--- src/rtl/atm_pkg.sv ---
// atm_pkg
// Shared definitions for the ATM account arbiter:
//   - opcode encodings carried on each terminal's op_code lane
//   - response status encodings reported on resp_status
//   - session FSM state enum
package atm_pkg;

  // Opcodes
  localparam logic [1:0] OP_QUERY    = 2'b00;
  localparam logic [1:0] OP_WITHDRAW = 2'b01;
  localparam logic [1:0] OP_DEPOSIT  = 2'b10;
  // Reserved encoding, treated exactly like a query.
  localparam logic [1:0] OP_RESERVED = 2'b11;

  // Response status
  localparam logic [1:0] ST_OK       = 2'b00;
  localparam logic [1:0] ST_NOFUNDS  = 2'b01;
  localparam logic [1:0] ST_OVERFLOW = 2'b10;
  localparam logic [1:0] ST_TIMEOUT  = 2'b11;

  typedef enum logic [1:0] {
    S_IDLE    = 2'd0,
    S_SESSION = 2'd1,
    S_EXEC    = 2'd2
  } state_t;

endpackage : atm_pkg

--- src/rtl/atm_rr_arbiter.sv ---
// atm_rr_arbiter
// Combinational round-robin pick. The search starts at the terminal after
// last_owner and wraps, so the previous session owner has the lowest priority.
// The pointer register itself lives in the parent.
//
// Ports:
//   req        in   NUM_TERM  request vector
//   last_owner in   IDX_W     index of the previous session owner
//   winner     out  NUM_TERM  one-hot winner, zero when no request
//   winner_idx out  IDX_W     binary index of the winner
//   any_req    out  1         at least one request bit is set
module atm_rr_arbiter
  import atm_pkg::*;
#(
  parameter int NUM_TERM = 4,
  parameter int IDX_W    = $clog2(NUM_TERM)
) (
  input  logic [NUM_TERM-1:0] req,
  input  logic [IDX_W-1:0]    last_owner,
  output logic [NUM_TERM-1:0] winner,
  output logic [IDX_W-1:0]    winner_idx,
  output logic                any_req
);

  always_comb begin
    logic             found;
    logic [IDX_W-1:0] sel;
    winner     = '0;
    winner_idx = '0;
    any_req    = |req;
    found      = 1'b0;
    sel        = '0;
    // Offsets 1..NUM_TERM from the pointer; offset NUM_TERM is the previous
    // owner itself, reached only when nobody else is requesting.
    for (int k = 1; k <= NUM_TERM; k++) begin
      sel = IDX_W'((int'(last_owner) + k) % NUM_TERM);
      if (!found && req[sel]) begin
        found       = 1'b1;
        winner[sel] = 1'b1;
        winner_idx  = sel;
      end
    end
  end

endmodule : atm_rr_arbiter

--- src/rtl/atm_account_arbiter.sv ---
// atm_account_arbiter
// Shares one account ledger between NUM_TERM terminal front-ends. Sessions are
// granted round-robin, the owner's withdraw/deposit/query is applied to the
// ledger with underflow/overflow rejection, and idle sessions are revoked.
//
// Ports:
//   clk          in   1               system clock, rising edge
//   reset        in   1               asynchronous, active-low
//   req          in   NUM_TERM        per-terminal session request (level)
//   op_valid     in   NUM_TERM        per-terminal operation strobe
//   op_code      in   2*NUM_TERM      per-terminal opcode lanes
//   op_amount    in   AMT_W*NUM_TERM  per-terminal amount lanes
//   grant        out  NUM_TERM        one-hot session owner, zero when idle
//   resp_valid   out  1               one-cycle response pulse
//   resp_status  out  2               OK / no funds / overflow / timeout
//   balance      out  AMT_W           registered ledger value
//
// state     | meaning
// ----------+-------------------------------------------------------------
// S_IDLE    | no owner; arbitrate on any req, grant registered next edge
// S_SESSION | owner holds the ledger; waits for op, release or timeout
// S_EXEC    | one cycle; latched op applied, response pulsed
module atm_account_arbiter
  import atm_pkg::*;
#(
  parameter int          NUM_TERM     = 4,
  parameter int          AMT_W        = 8,
  parameter int          TIMEOUT      = 16,
  parameter logic [AMT_W-1:0] INIT_BALANCE = AMT_W'(128)
) (
  input  logic                      clk,
  input  logic                      reset,
  input  logic [NUM_TERM-1:0]       req,
  input  logic [NUM_TERM-1:0]       op_valid,
  input  logic [2*NUM_TERM-1:0]     op_code,
  input  logic [AMT_W*NUM_TERM-1:0] op_amount,
  output logic [NUM_TERM-1:0]       grant,
  output logic                      resp_valid,
  output logic [1:0]                resp_status,
  output logic [AMT_W-1:0]          balance
);

  localparam int IDX_W = $clog2(NUM_TERM);
  localparam int CNT_W = $clog2(TIMEOUT);
  // Idle timer is a down-counter loaded at session (re)entry; reaching zero
  // with no op pending on the next SESSION cycle is the TIMEOUT-th idle cycle.
  localparam logic [CNT_W-1:0] CNT_LOAD = CNT_W'(TIMEOUT - 1);

  state_t                state_q, state_d;
  logic [NUM_TERM-1:0]   grant_q, grant_d;
  logic [IDX_W-1:0]      owner_q, owner_d;
  logic [IDX_W-1:0]      last_owner_q, last_owner_d;
  logic [CNT_W-1:0]      idle_cnt_q, idle_cnt_d;
  logic [1:0]            op_code_q, op_code_d;
  logic [AMT_W-1:0]      op_amount_q, op_amount_d;
  logic [AMT_W-1:0]      balance_q, balance_d;
  logic                  resp_valid_q, resp_valid_d;
  logic [1:0]            resp_status_q, resp_status_d;

  logic [NUM_TERM-1:0]   arb_winner;
  logic [IDX_W-1:0]      arb_winner_idx;
  logic                  arb_any_req;

  logic                  owner_req;
  logic                  owner_op_valid;
  logic [1:0]            owner_code;
  logic [AMT_W-1:0]      owner_amount;

  logic [AMT_W:0]        dep_sum;
  logic [AMT_W-1:0]      exec_balance;
  logic [1:0]            exec_status;

  atm_rr_arbiter #(
    .NUM_TERM (NUM_TERM),
    .IDX_W    (IDX_W)
  ) u_rr_arbiter (
    .req        (req),
    .last_owner (last_owner_q),
    .winner     (arb_winner),
    .winner_idx (arb_winner_idx),
    .any_req    (arb_any_req)
  );

  // Select the current owner's request, strobe and operand lanes.
  always_comb begin
    owner_req      = 1'b0;
    owner_op_valid = 1'b0;
    owner_code     = OP_QUERY;
    owner_amount   = '0;
    for (int i = 0; i < NUM_TERM; i++) begin
      if (owner_q == IDX_W'(i)) begin
        owner_req      = req[i];
        owner_op_valid = op_valid[i];
        owner_code     = op_code[2*i +: 2];
        owner_amount   = op_amount[AMT_W*i +: AMT_W];
      end
    end
  end

  // Ledger update for the latched op. Rejected ops leave the ledger untouched.
  assign dep_sum = {1'b0, balance_q} + {1'b0, op_amount_q};

  always_comb begin
    exec_balance = balance_q;
    exec_status  = ST_OK;
    case (op_code_q)
      OP_WITHDRAW: begin
        if (op_amount_q > balance_q) exec_status  = ST_NOFUNDS;
        else                         exec_balance = balance_q - op_amount_q;
      end
      OP_DEPOSIT: begin
        if (dep_sum[AMT_W]) exec_status  = ST_OVERFLOW;
        else                exec_balance = dep_sum[AMT_W-1:0];
      end
      OP_QUERY, OP_RESERVED: begin
        exec_balance = balance_q;
      end
      default: begin
        exec_balance = balance_q;
      end
    endcase
  end

  // State register (with the datapath registers it steers)
  always_ff @(posedge clk or negedge reset) begin
    if (!reset) begin
      state_q       <= S_IDLE;
      grant_q       <= '0;
      owner_q       <= '0;
      last_owner_q  <= IDX_W'(NUM_TERM - 1);
      idle_cnt_q    <= '0;
      op_code_q     <= OP_QUERY;
      op_amount_q   <= '0;
      balance_q     <= INIT_BALANCE;
      resp_valid_q  <= 1'b0;
      resp_status_q <= ST_OK;
    end else begin
      state_q       <= state_d;
      grant_q       <= grant_d;
      owner_q       <= owner_d;
      last_owner_q  <= last_owner_d;
      idle_cnt_q    <= idle_cnt_d;
      op_code_q     <= op_code_d;
      op_amount_q   <= op_amount_d;
      balance_q     <= balance_d;
      resp_valid_q  <= resp_valid_d;
      resp_status_q <= resp_status_d;
    end
  end

  // Next-state logic. An accepted op takes precedence over release and
  // timeout; a release takes precedence over a coincident timeout.
  always_comb begin
    state_d = state_q;
    case (state_q)
      S_IDLE: begin
        if (arb_any_req) state_d = S_SESSION;
      end
      S_SESSION: begin
        if (owner_op_valid)          state_d = S_EXEC;
        else if (!owner_req)         state_d = S_IDLE;
        else if (idle_cnt_q == '0)   state_d = S_IDLE;
      end
      S_EXEC: begin
        state_d = owner_req ? S_SESSION : S_IDLE;
      end
      default: state_d = S_IDLE;
    endcase
  end

  // Output / datapath next values
  always_comb begin
    grant_d       = grant_q;
    owner_d       = owner_q;
    last_owner_d  = last_owner_q;
    idle_cnt_d    = idle_cnt_q;
    op_code_d     = op_code_q;
    op_amount_d   = op_amount_q;
    balance_d     = balance_q;
    resp_valid_d  = 1'b0;
    resp_status_d = resp_status_q;
    case (state_q)
      S_IDLE: begin
        if (arb_any_req) begin
          grant_d    = arb_winner;
          owner_d    = arb_winner_idx;
          idle_cnt_d = CNT_LOAD;
        end
      end
      S_SESSION: begin
        if (owner_op_valid) begin
          op_code_d   = owner_code;
          op_amount_d = owner_amount;
          idle_cnt_d  = CNT_LOAD;
        end else if (!owner_req) begin
          grant_d      = '0;
          last_owner_d = owner_q;
          idle_cnt_d   = '0;
        end else if (idle_cnt_q == '0) begin
          resp_valid_d  = 1'b1;
          resp_status_d = ST_TIMEOUT;
          grant_d       = '0;
          last_owner_d  = owner_q;
        end else begin
          idle_cnt_d = idle_cnt_q - 1'b1;
        end
      end
      S_EXEC: begin
        balance_d     = exec_balance;
        resp_valid_d  = 1'b1;
        resp_status_d = exec_status;
        if (owner_req) begin
          idle_cnt_d = CNT_LOAD;
        end else begin
          grant_d      = '0;
          last_owner_d = owner_q;
          idle_cnt_d   = '0;
        end
      end
      default: begin
        grant_d = '0;
      end
    endcase
  end

  assign grant       = grant_q;
  assign resp_valid  = resp_valid_q;
  assign resp_status = resp_status_q;
  assign balance     = balance_q;

endmodule : atm_account_arbiter

--- config.mk ---
export PLATFORM = asap7
export DESIGN_NAME = atm_account_arbiter
export DESIGN_NICKNAME = d
export VERILOG_FILES = /design/src/rtl/atm_pkg.sv /design/src/rtl/atm_rr_arbiter.sv /design/src/rtl/atm_account_arbiter.sv
export SDC_FILE = /design/constraint.sdc
export NUM_CORES = 1
export LEC_CHECK = 0
export BUFFER_PORTS_ARGS = -buffer_cell BUFx2_ASAP7_75t_R
export CORE_MARGIN = 2
export CORE_UTILIZATION = 57
export CORNER = TC
export DETAILED_ROUTE_END_ITERATION = 12
export PLACE_DENSITY = 0.87
export REMOVE_ABC_BUFFERS = 1
export SLEW_MARGIN = 25
export SYNTH_ARGS = -nofsm -noshare
export SYNTH_HDL_FRONTEND = slang
export SYNTH_HIERARCHICAL = 1
export SYNTH_MINIMUM_KEEP_SIZE = 0
export SYNTH_SLANG_ARGS = --single-unit
--- constraint.sdc ---
# times in ps, capacitances in fF
create_clock -name clk -period 410 [get_ports clk]
set_input_delay 61.5 -clock clk [delete_from_list [all_inputs] [get_ports clk]]
set_output_delay 61.5 -clock clk [all_outputs]
set_load 10 [all_outputs]
==> impl_metrics.env, run 1 <==
export IMPL_cap_violations=0
export IMPL_synth_avg_cell_area_um2=0.123
export IMPL_rows=32
export IMPL_core_area_um2=76.0
export IMPL_initial_utilization_pct=58.8
export IMPL_dp_hpwl_um=743
export IMPL_critical_path_required_ps=444
export IMPL_place_gp_congestion=0.583
export IMPL_pin_count=65
export IMPL_drt_pass1_iter_count=4
export IMPL_leakagePower_nw=37.0
export IMPL_arrival_ps=426
export IMPL_cts_root_buffer="BUFx2"
export IMPL_p_clk_share_pct=5.0
export IMPL_grt_pass1_wl_um=1500
export IMPL_vias_per_cell=6.63
export IMPL_seqPwrFrac_pct=22.2
export IMPL_wl_um=917
export IMPL_layout_setup_ws_ps=18.2
export IMPL_grt_usage_pct=6.77
export IMPL_grt_pass1_vias=3202
export IMPL_ant_nets=0
export IMPL_start_kind="flip-flop"
export IMPL_p_int_uw=517
export IMPL_period_needed_ps=392
export IMPL_async_flop_share_pct=100
export IMPL_nets=515
export IMPL_slew_viol_final=0
export IMPL_p_sw_uw=472
export IMPL_yosysMostFrequentCell="INVx1"
export IMPL_grt_max_degree=42
export IMPL_holdWs_ps=30.2
export IMPL_max_slew_margin_pct=49.4
export IMPL_hold_viol_final=0
export IMPL_path_class="flip-flop to flip-flop"
export IMPL_syn_area_um2=44.7
export IMPL_drc_errors=0
export IMPL_worstPathMaxFanout=6
export IMPL_h_tree_depth=2
export IMPL_ctsResizeCount=0
export IMPL_yosysSeqAreaShare_pct=29.7
export IMPL_grt_overflow_total=0
export IMPL_m4WireLength_um=135
export IMPL_fmax_ghz=2.55
export IMPL_dr_first_iter_drc_count=107
export IMPL_powerDensity_nw_per_um2=18800
export IMPL_hold_buffers=0
export IMPL_synth_main_ff_cell="DFFASRHQNx1"
export IMPL_diodes=0
export IMPL_port_buffers=64
export IMPL_layout_drive_gt1_share_pct=39.9
export IMPL_switching_share_pct=47.7
export IMPL_fin_setup_tns_ps=0
export IMPL_syn_to_final_growth_pct=17.8
export IMPL_tightest_slew_ps=162
export IMPL_status="finished, final reports clean"
export IMPL_fill_cells=399
export IMPL_clk_pin_slew_worst_paths_ps=33
export IMPL_wire_per_inst_um=1.74
export IMPL_post_route_period_util_pct=95.6
export IMPL_synth_top_cells_by_count="58 x INVx1, 36 x NAND2x1, 35 x DFFASRHQNx1"
export IMPL_setup_viol_count_final=0
export IMPL_cts_tree="done"
export IMPL_rsz0062_at_grt="false"
export IMPL_synth_seq_cells=35
export IMPL_dieArea_um2=165
export IMPL_ir_drop_v=0.00550
export IMPL_end_kind="flip-flop"
export IMPL_synth_top_area_cell="DFFASRHQNx1"
export IMPL_clock_skew_ps=4.99
export IMPL_synth_cell_types=40
export IMPL_clock_latency_ps=53
export IMPL_wl_m3_um=442
export IMPL_yosysTopAreaCellShare_pct=29.7
export IMPL_worstHoldPathType="input port to async pin"
export IMPL_die_x_um=12.9
export IMPL_dp_slack_ps=22.5
export IMPL_postCtsSetupRepairBufs=0
export IMPL_comb_power_share_pct=72.8
export IMPL_utilization_pct=69.2
export IMPL_cts_made_buffers=5
export IMPL_ys_warnings_count=33
export IMPL_synth_area_leaders="DFFASRHQNx1 30%, OA211x2 7.3%, NAND2x1 7.0%, INVx1 5.7%, AO21x1 5.1%"
export IMPL_cts_buffer_depth=2
export IMPL_chipHeight_um=12.9
export IMPL_synth_cells=364
export IMPL_drt_m2_wl_um=307
export IMPL_cts_sinks=35
export IMPL_vias=3499
[cell families (layout without fill, tap and decap cells)]
logic type / after synthesis / count (layout) / share of synthesized area, %
AOI/OAI and AO/OA: 117 / 117 / 29.8
and+or+nand+nor: 102 / 102 / 21.0
buffers and inverters: 84 / 150 / 10.8
DFF: 35 / 35 / 29.7
xor gates and xnor gates: 15 / 15 / 5.61
adders and majority gates: 10 / 10 / 3.10
other: 1 / 35 / 0.0979
[worst max-delay path, cell delays in order (launching register included)]
cell	delay, ps
DFFASRHQNx1	77
INVx2	24
FAx1	35
MAJx2	32
MAJx2	26
OA21x2	24
AO221x1	28
AO32x1	50
BUFx6f	30
OA21x2	24
XNOR2x1	21
[through the flow]
step	power, mW	std cells	area [µm²]
6_report	0.990	528	52.7
5_1_grt	1.03	528	52.7
4_1_cts	0.990	528	52.7
3_5_place_dp	0.942	521	52.2
3_3_place_gp	0.931	521	52.2
2_1_floorplan	0.826	378	44.3
[path summary, 6_finish.rpt]
check                                            from  slack, ps                          end  depth (start not counted)
setup / recovery               balance[1]$_DFFE_PN0P_         18       balance[7]$_DFFE_PN1P_                         10
hold / removal                                  reset         30         grant[2]$_DFFE_PN0P_                          1
setup reg to reg               balance[1]$_DFFE_PN0P_         18       balance[7]$_DFFE_PN1P_                         10
hold reg to reg            resp_status[1]$_DFFE_PN0P_         56   resp_status[1]$_DFFE_PN0P_                          1
max in group asynchronous                       reset        303  last_owner_q[1]$_DFFE_PN1P_                          1
min in group clk                        op_amount[29]         56   op_amount_q[5]$_DFFE_PN0P_                          5
[layout make-up]
cell class	instances	area, µm²	area share, %
clock inverters	1	0.0729	0.138
flip-flops and latches	35	13.3	25.2
tie cells	35	1.53	2.91
clock buffers	6	0.437	0.831
repair buffers	79	6.04	11.5
inverters	64	2.89	5.48
well taps	64	1.87	3.54
multi-input cells	244	26.6	50.4
[placed cells by master (no fill, tap or decap), types with 2 or more instances in the layout]
master       netlist  final
NOR2x1            12     12
BUFx2             14     70
AOI22x1            3      3
OR3x1             16     16
OA22x2             2      2
MAJx2              9      9
NAND2x1           36     36
AND3x1            11     11
OAI21x1           14     14
AO21x1            26     26
AOI21x1            4      4
INVx2              6      6
AND4x1             5      5
INVx1             58     58
AND2x4             4      4
AO32x1             4      4
OA31x2             2      2
XNOR2x2            8      8
TIEHIx1            1     35
AO22x1             6      6
OAI22x1            2      2
OA211x2           28     28
XNOR2x1            7      7
BUFx3              1     14
OR2x2              5      5
OA21x2            21     21
DFFASRHQNx1       35     35
AND2x2            10     10
[registers in the layout (all words and copies together), names as in the netlist]
signal and flops:
balance 8, op_amount_q 8, grant 4, idle_cnt_q 4, last_owner_q 2, op_code_q 2, owner_q 2, resp_status 2
state_q 2, resp_valid 1
[layer usage]
metal | vias to the layer above | track usage, % | share of wire, %
M3 | 237 | 13.4 | 48
M2 | 1853 | 13.9 | 33
M7 | - | 0 | 0
M4 | 31 | 3.92 | 15
M5 | 0 | 1.90 | 3.4
M6 | 0 | 0 | 0
M1 | 1378 | - | -
[power groups by stage]
stage,clock network [mW],logic (mW),registers (mW)
floorplan,0,0.567,0.259
global placement,0,0.709,0.222
detailed placement,0,0.718,0.223
CTS,0.0499,0.720,0.220
global route,0.0528,0.751,0.224
finish,0.0490,0.721,0.220
No activity file was read; power rests on OpenSTA's default activity.
==> run 2, diff against run 1 <==
- CORE_UTILIZATION: 57 -> 61
- HOLD_SLACK_MARGIN: not set -> 5.0
- PLACE_DENSITY: 0.87 -> 0.91
- clock period: 410 -> 460 ps (I/O delays scaled with it)
==> run 2 against run 1 <==
Net effect:
- sequential power down 4%
- maximum frequency shrank 4.7%
- via count up 0.86%
- first-iteration DRC count increased by 18%
- register-to-register slack better by 31 ps
- critical path depth fell by 1
- routed wire length decreased by 2.2%
- global-route usage about the same
- critical path type unchanged
==> impl_metrics.env, run 2 (synthesis results as in run 1) <==
export IMPL_rsz0062_at_grt="false"
export IMPL_dieArea_um2=158
export IMPL_grt_overflow_total=0
export IMPL_final_cells=518
export IMPL_grt_pass1_vias=3221
export IMPL_h_tree_depth=2
export IMPL_tightest_slew_ps=158
export IMPL_layout_drive_gt1_share_pct=38.8
export IMPL_ctsResizeCount=0
export IMPL_clock_skew_ps=5.12
export IMPL_dp_cells=510
export IMPL_port_buffers=64
export IMPL_clk_pin_slew_worst_paths_ps=33
export IMPL_leakagePower_nw=36.0
export IMPL_hold_viol_final=0
export IMPL_ant_nets=0
export IMPL_cts_sinks=35
export IMPL_period_needed_ps=411
export IMPL_initial_utilization_pct=63.0
export IMPL_syn_to_final_growth_pct=16.3
export IMPL_chipHeight_um=12.6
export IMPL_rows=31
export IMPL_pin_count=65
export IMPL_cts_tree="done"
export IMPL_regArea_um2=13.3
export IMPL_vias=3529
export IMPL_max_slew_margin_pct=50.6
export IMPL_final_cell_mix="71 x BUFx2, 58 x INVx1, 36 x NAND2x1, 35 x DFFASRHQNx1, 35 x TIEHIx1"
export IMPL_arrival_ps=446
export IMPL_path_class="flip-flop to flip-flop"
export IMPL_status="finished, final reports clean"
export IMPL_dp_hpwl_um=709
export IMPL_start_kind="flip-flop"
export IMPL_nets=506
export IMPL_p_total_uw=876
export IMPL_worstHoldPathType="input port to async pin"
export IMPL_fill_cells=373
export IMPL_end_kind="flip-flop"
export IMPL_clock_latency_ps=53
export IMPL_critical_path_required_ps=495
export IMPL_setup_viol_count_final=0
export IMPL_cts_made_buffers=5
export IMPL_drc_errors=0
export IMPL_vias_per_cell=6.81
export IMPL_dr_first_iter_drc_count=126
export IMPL_wl_um=897
export IMPL_worstPathMaxFanout=9
export IMPL_layout_commonest_cell="BUFx2"
export IMPL_powerDensity_nw_per_um2=16900
export IMPL_cts_buffer_depth=2
export IMPL_die_x_um=12.6
export IMPL_r2r_cells=9
export IMPL_cap_violations=0
export IMPL_core_area_um2=71.0
export IMPL_postCtsSetupRepairBufs=0
export IMPL_fmax_ghz=2.43
export IMPL_place_gp_congestion=0.578
export IMPL_diodes=0
export IMPL_hold_buffers=0
export IMPL_grt_max_degree=42
export IMPL_post_route_period_util_pct=89.4
export IMPL_grt_usage_pct=6.77
export IMPL_drt_pass1_iter_count=4
export IMPL_wire_per_inst_um=1.73
export IMPL_grt_pass1_wl_um=1480
export IMPL_cts_root_buffer="BUFx2"
export IMPL_slew_viol_final=0
export IMPL_multi_input_area_um2=26.6
export IMPL_ir_drop_v=0.00424
[run 2: cell types whose count changed in the layout (fill, tap and decap cells not counted), sizes merged]
| cell | previous run | this run |
|---|---|---|
| BUF | 85 | 78 |
| INV | 65 | 64 |
[run 2: layout make-up]
type	instances	area share [%]
multi-input combinational	244	51.1
sequential	35	25.5
timing repair buffer	70	9.99
inverter	64	5.56
tap	62	3.48
tie	35	2.95
clock buffer	8	1.37
[run 2: routing by layer]
metal  vias up  global-route usage, %  wire, µm
M2        1889                   14.7       318
M4          39                   4.10       129
M7           -                      0         0
M6           0                      0         0
M5           2                   1.76        28
M1        1363                      -         -
M3         236                   12.6       420
[run 2: metrics by stage]
stage	setup TNS, ps	util (%)	worst slack [ps]	hold WS, ps	area, µm²
2_1_floorplan	-44.4	-	-19.7	42.3	44.3
3_3_place_gp	0	72.2	52.7	57.2	51.2
3_5_place_dp	0	72.2	49.4	58.0	51.2
4_1_cts	0	73.2	47.9	41.0	52.0
5_1_grt	0	73.2	35.4	38.5	52.0
6_report	0	73.2	48.8	37.9	52.0
[run 2: worst max-delay path, cell delays in order (launching register included)]
cell and delay [ps]:
DFFASRHQNx1 86, NOR2x1 27, FAx1 33, MAJx2 32, MAJx2 26, OA21x2 25
AO221x1 28, AO32x1 64, AND3x2 48, XNOR2x1 22
[run 2: power breakdown]
group,internal [mW],total [mW],switching (mW)
combinational,0.284,0.610,0.326
sequential,0.150,0.211,0.0609
clock,0.0243,0.0544,0.0300
[run 2: path summary, 6_finish.rpt]
| check | startpoint | end | slack [ps] |
|---|---|---|---|
| setup reg to reg | balance[0]$_DFFE_PN0P_ | balance[2]$_DFFE_PN0P_ | 49 |
| setup / recovery | balance[0]$_DFFE_PN0P_ | balance[2]$_DFFE_PN0P_ | 49 |
| max in group asynchronous | reset | last_owner_q[0]$_DFFE_PN1P_ | 346 |
| min in group clk | resp_status[1]$_DFFE_PN0P_ | resp_status[1]$_DFFE_PN0P_ | 56 |
| hold / removal | reset | idle_cnt_q[1]$_DFFE_PN0P_ | 38 |
| hold reg to reg | resp_status[1]$_DFFE_PN0P_ | resp_status[1]$_DFFE_PN0P_ | 56 |
==> run 3, diff against run 2 <==
- clock period: 460 -> 530 ps (I/O delays scaled with it)
==> run 3 against run 2 <==
Net effect:
- total power down 15%
- setup slack better by 59 ps
- combinational power down 15%
- worst hold slack better by 8.0 ps
- clock-buffer cell count down 2
- maximum frequency down 2.6%
- via count down 1.4%
- sequential power down 9.5%
- register-to-register slack better by 59 ps
- critical path type unchanged
==> impl_metrics.env, run 3 (synthesis results as in run 1) <==
export IMPL_nets=502
export IMPL_grt_overflow_total=0
export IMPL_wire_per_inst_um=1.77
export IMPL_switching_share_pct=48.5
export IMPL_syn_to_final_growth_pct=15.0
export IMPL_cts_root_buffer="BUFx2"
export IMPL_status="finished, final reports clean"
export IMPL_worstSetupStartpoint="op_amount_q[1]$_DFFE_PN0P_"
export IMPL_cts_made_buffers=5
export IMPL_ir_drop_v=0.00393
export IMPL_die_x_um=12.6
export IMPL_fin_setup_tns_ps=0
export IMPL_cts_tree="done"
export IMPL_crit_chain="INVx1 -> FAx1 -> MAJx2 -> MAJx2 -> OA21x2 -> AO221x1 -> AO32x1 -> AND3x2 -> XNOR2x1"
export IMPL_seqPwrFrac_pct=25.6
export IMPL_start_kind="flip-flop"
export IMPL_chipHeight_um=12.6
export IMPL_setup_viol_count_final=0
export IMPL_powerDensity_nw_per_um2=14500
export IMPL_path_buf_inv=1
export IMPL_path_class="flip-flop to flip-flop"
export IMPL_fill_cells=368
export IMPL_clock_latency_ps=52
export IMPL_grt_pass1_vias=3143
export IMPL_postCtsSetupRepairBufs=0
export IMPL_layout_commonest_cell="BUFx2"
export IMPL_dr_first_iter_drc_count=153
export IMPL_ant_nets=0
export IMPL_dieArea_um2=158
export IMPL_crit_family="compound AO/OA/AOI/OAI gates"
export IMPL_drt_pass1_iter_count=3
export IMPL_vias_per_cell=6.78
export IMPL_cts_sinks=35
export IMPL_grt_usage_pct=6.86
export IMPL_dpl_instance_area_um2=50.9
export IMPL_comb_power_share_pct=69.3
export IMPL_period_needed_ps=422
export IMPL_critical_path_required_ps=565
export IMPL_ctsResizeCount=0
export IMPL_r2r_cells=9
export IMPL_r2r_end="balance[2]$_DFFE_PN0P_"
export IMPL_worstHoldPathType="input port to async pin"
export IMPL_post_route_cell_area_um2=51.4
export IMPL_layout_drive_gt1_share_pct=38.1
export IMPL_arrival_ps=458
export IMPL_fmax_ghz=2.37
export IMPL_p_clk_share_pct=5.1
export IMPL_worstPathMaxFanout=9
export IMPL_hold_buffers=0
export IMPL_place_gp_congestion=0.558
export IMPL_slowest_delay_ps=85
export IMPL_grt_pass1_wl_um=1490
export IMPL_slowest_stage="DFFASRHQNx1"
export IMPL_dp_hpwl_um=711
export IMPL_diodes=0
export IMPL_cap_violations=0
export IMPL_final_cell_mix="70 x BUFx2, 58 x INVx1, 36 x NAND2x1, 35 x DFFASRHQNx1, 35 x TIEHIx1"
export IMPL_vias=3480
export IMPL_rsz0062_at_grt="false"
export IMPL_p_int_uw=385
export IMPL_critPathMostFrequentCell="MAJx2"
export IMPL_pin_count=65
export IMPL_critPathCapture="balance[2]$_DFFE_PN0P_"
export IMPL_drc_errors=0
export IMPL_clock_skew_ps=5.11
export IMPL_post_route_period_util_pct=79.7
export IMPL_h_tree_depth=2
export IMPL_core_area_um2=71.0
export IMPL_wl_um=906
export IMPL_rows=31
export IMPL_r2r_start="op_amount_q[1]$_DFFE_PN0P_"
export IMPL_end_kind="flip-flop"
export IMPL_clk_pin_slew_worst_paths_ps=34
export IMPL_leakagePower_nw=35.3
export IMPL_max_slew_margin_pct=46.7
export IMPL_grt_max_degree=43
export IMPL_slew_viol_final=0
export IMPL_p_sw_uw=362
export IMPL_cts_buffer_depth=2
export IMPL_tightest_slew_ps=171
export IMPL_ff2ff_setup_slack_ps=108
export IMPL_cp_num_cells=9
export IMPL_port_buffers=64
export IMPL_initial_utilization_pct=63.0
export IMPL_hold_viol_final=0
[run 3: how the worst min path moves through the flow]
stage,start,to,slack [ps],cells past startpoint
after floorplan,reset,balance[7]$_DFFE_PN1P_,53,0
after global routing,reset,idle_cnt_q[2]$_DFFE_PN0P_,50,1
after detailed placement,resp_status[1]$_DFFE_PN0P_,resp_status[1]$_DFFE_PN0P_,58,1
after CTS,reset,idle_cnt_q[2]$_DFFE_PN0P_,52,1
after global placement,resp_status[1]$_DFFE_PN0P_,resp_status[1]$_DFFE_PN0P_,57,1
final,reset,idle_cnt_q[2]$_DFFE_PN0P_,46,1
[run 3: area by class of cell]
class / instances / area [µm²] / share of cell area [%]
Timing Repair Buffer: 66 / 4.84 / 9.42
Sequential cell: 35 / 13.3 / 25.8
Tap cell: 62 / 1.81 / 3.52
Inverter: 64 / 2.89 / 5.62
Clock buffer: 6 / 0.437 / 0.851
Multi-Input combinational cell: 244 / 26.6 / 51.7
Tie cell: 35 / 1.53 / 2.98
Clock inverter: 1 / 0.0729 / 0.142
[run 3: power by group through the flow]
stage	logic, mW	registers, mW	clock network (mW)
3_3_place_gp	0.507	0.191	0
6_report	0.518	0.191	0.0381
5_1_grt	0.540	0.194	0.0410
3_5_place_dp	0.515	0.193	0
2_1_floorplan	0.438	0.201	0
4_1_cts	0.517	0.190	0.0382
[run 3: through the flow]
stage | utilization [%] | std cells | power, mW | hold WS [ps] | setup WS [ps]
final | 72.4 | 513 | 0.747 | 45.9 | 108
after detailed placement | 71.7 | 506 | 0.708 | 57.8 | 111
after global routing | 72.4 | 513 | 0.775 | 49.9 | 97.8
after CTS | 72.4 | 513 | 0.746 | 52.0 | 112
after floorplan | - | 378 | 0.639 | 52.8 | 50.3
after global placement | 71.7 | 506 | 0.699 | 57.3 | 117
[run 3: worst register-to-register path: stages (launching register included)]
cell and delay [ps]:
DFFASRHQNx1 85, INVx1 31, FAx1 38, MAJx2 32
MAJx2 26, OA21x2 25, AO221x1 28, AO32x1 68
AND3x2 50, XNOR2x1 22
[run 3: per-layer routing]
metal,track usage (%),routed length [µm],up-vias
M2,14.9,326,1875
M6,0,0,0
M1,-,-,1353
M4,3.80,126,32
M5,2.16,34,0
M7,0,0,-
M3,12.8,419,220
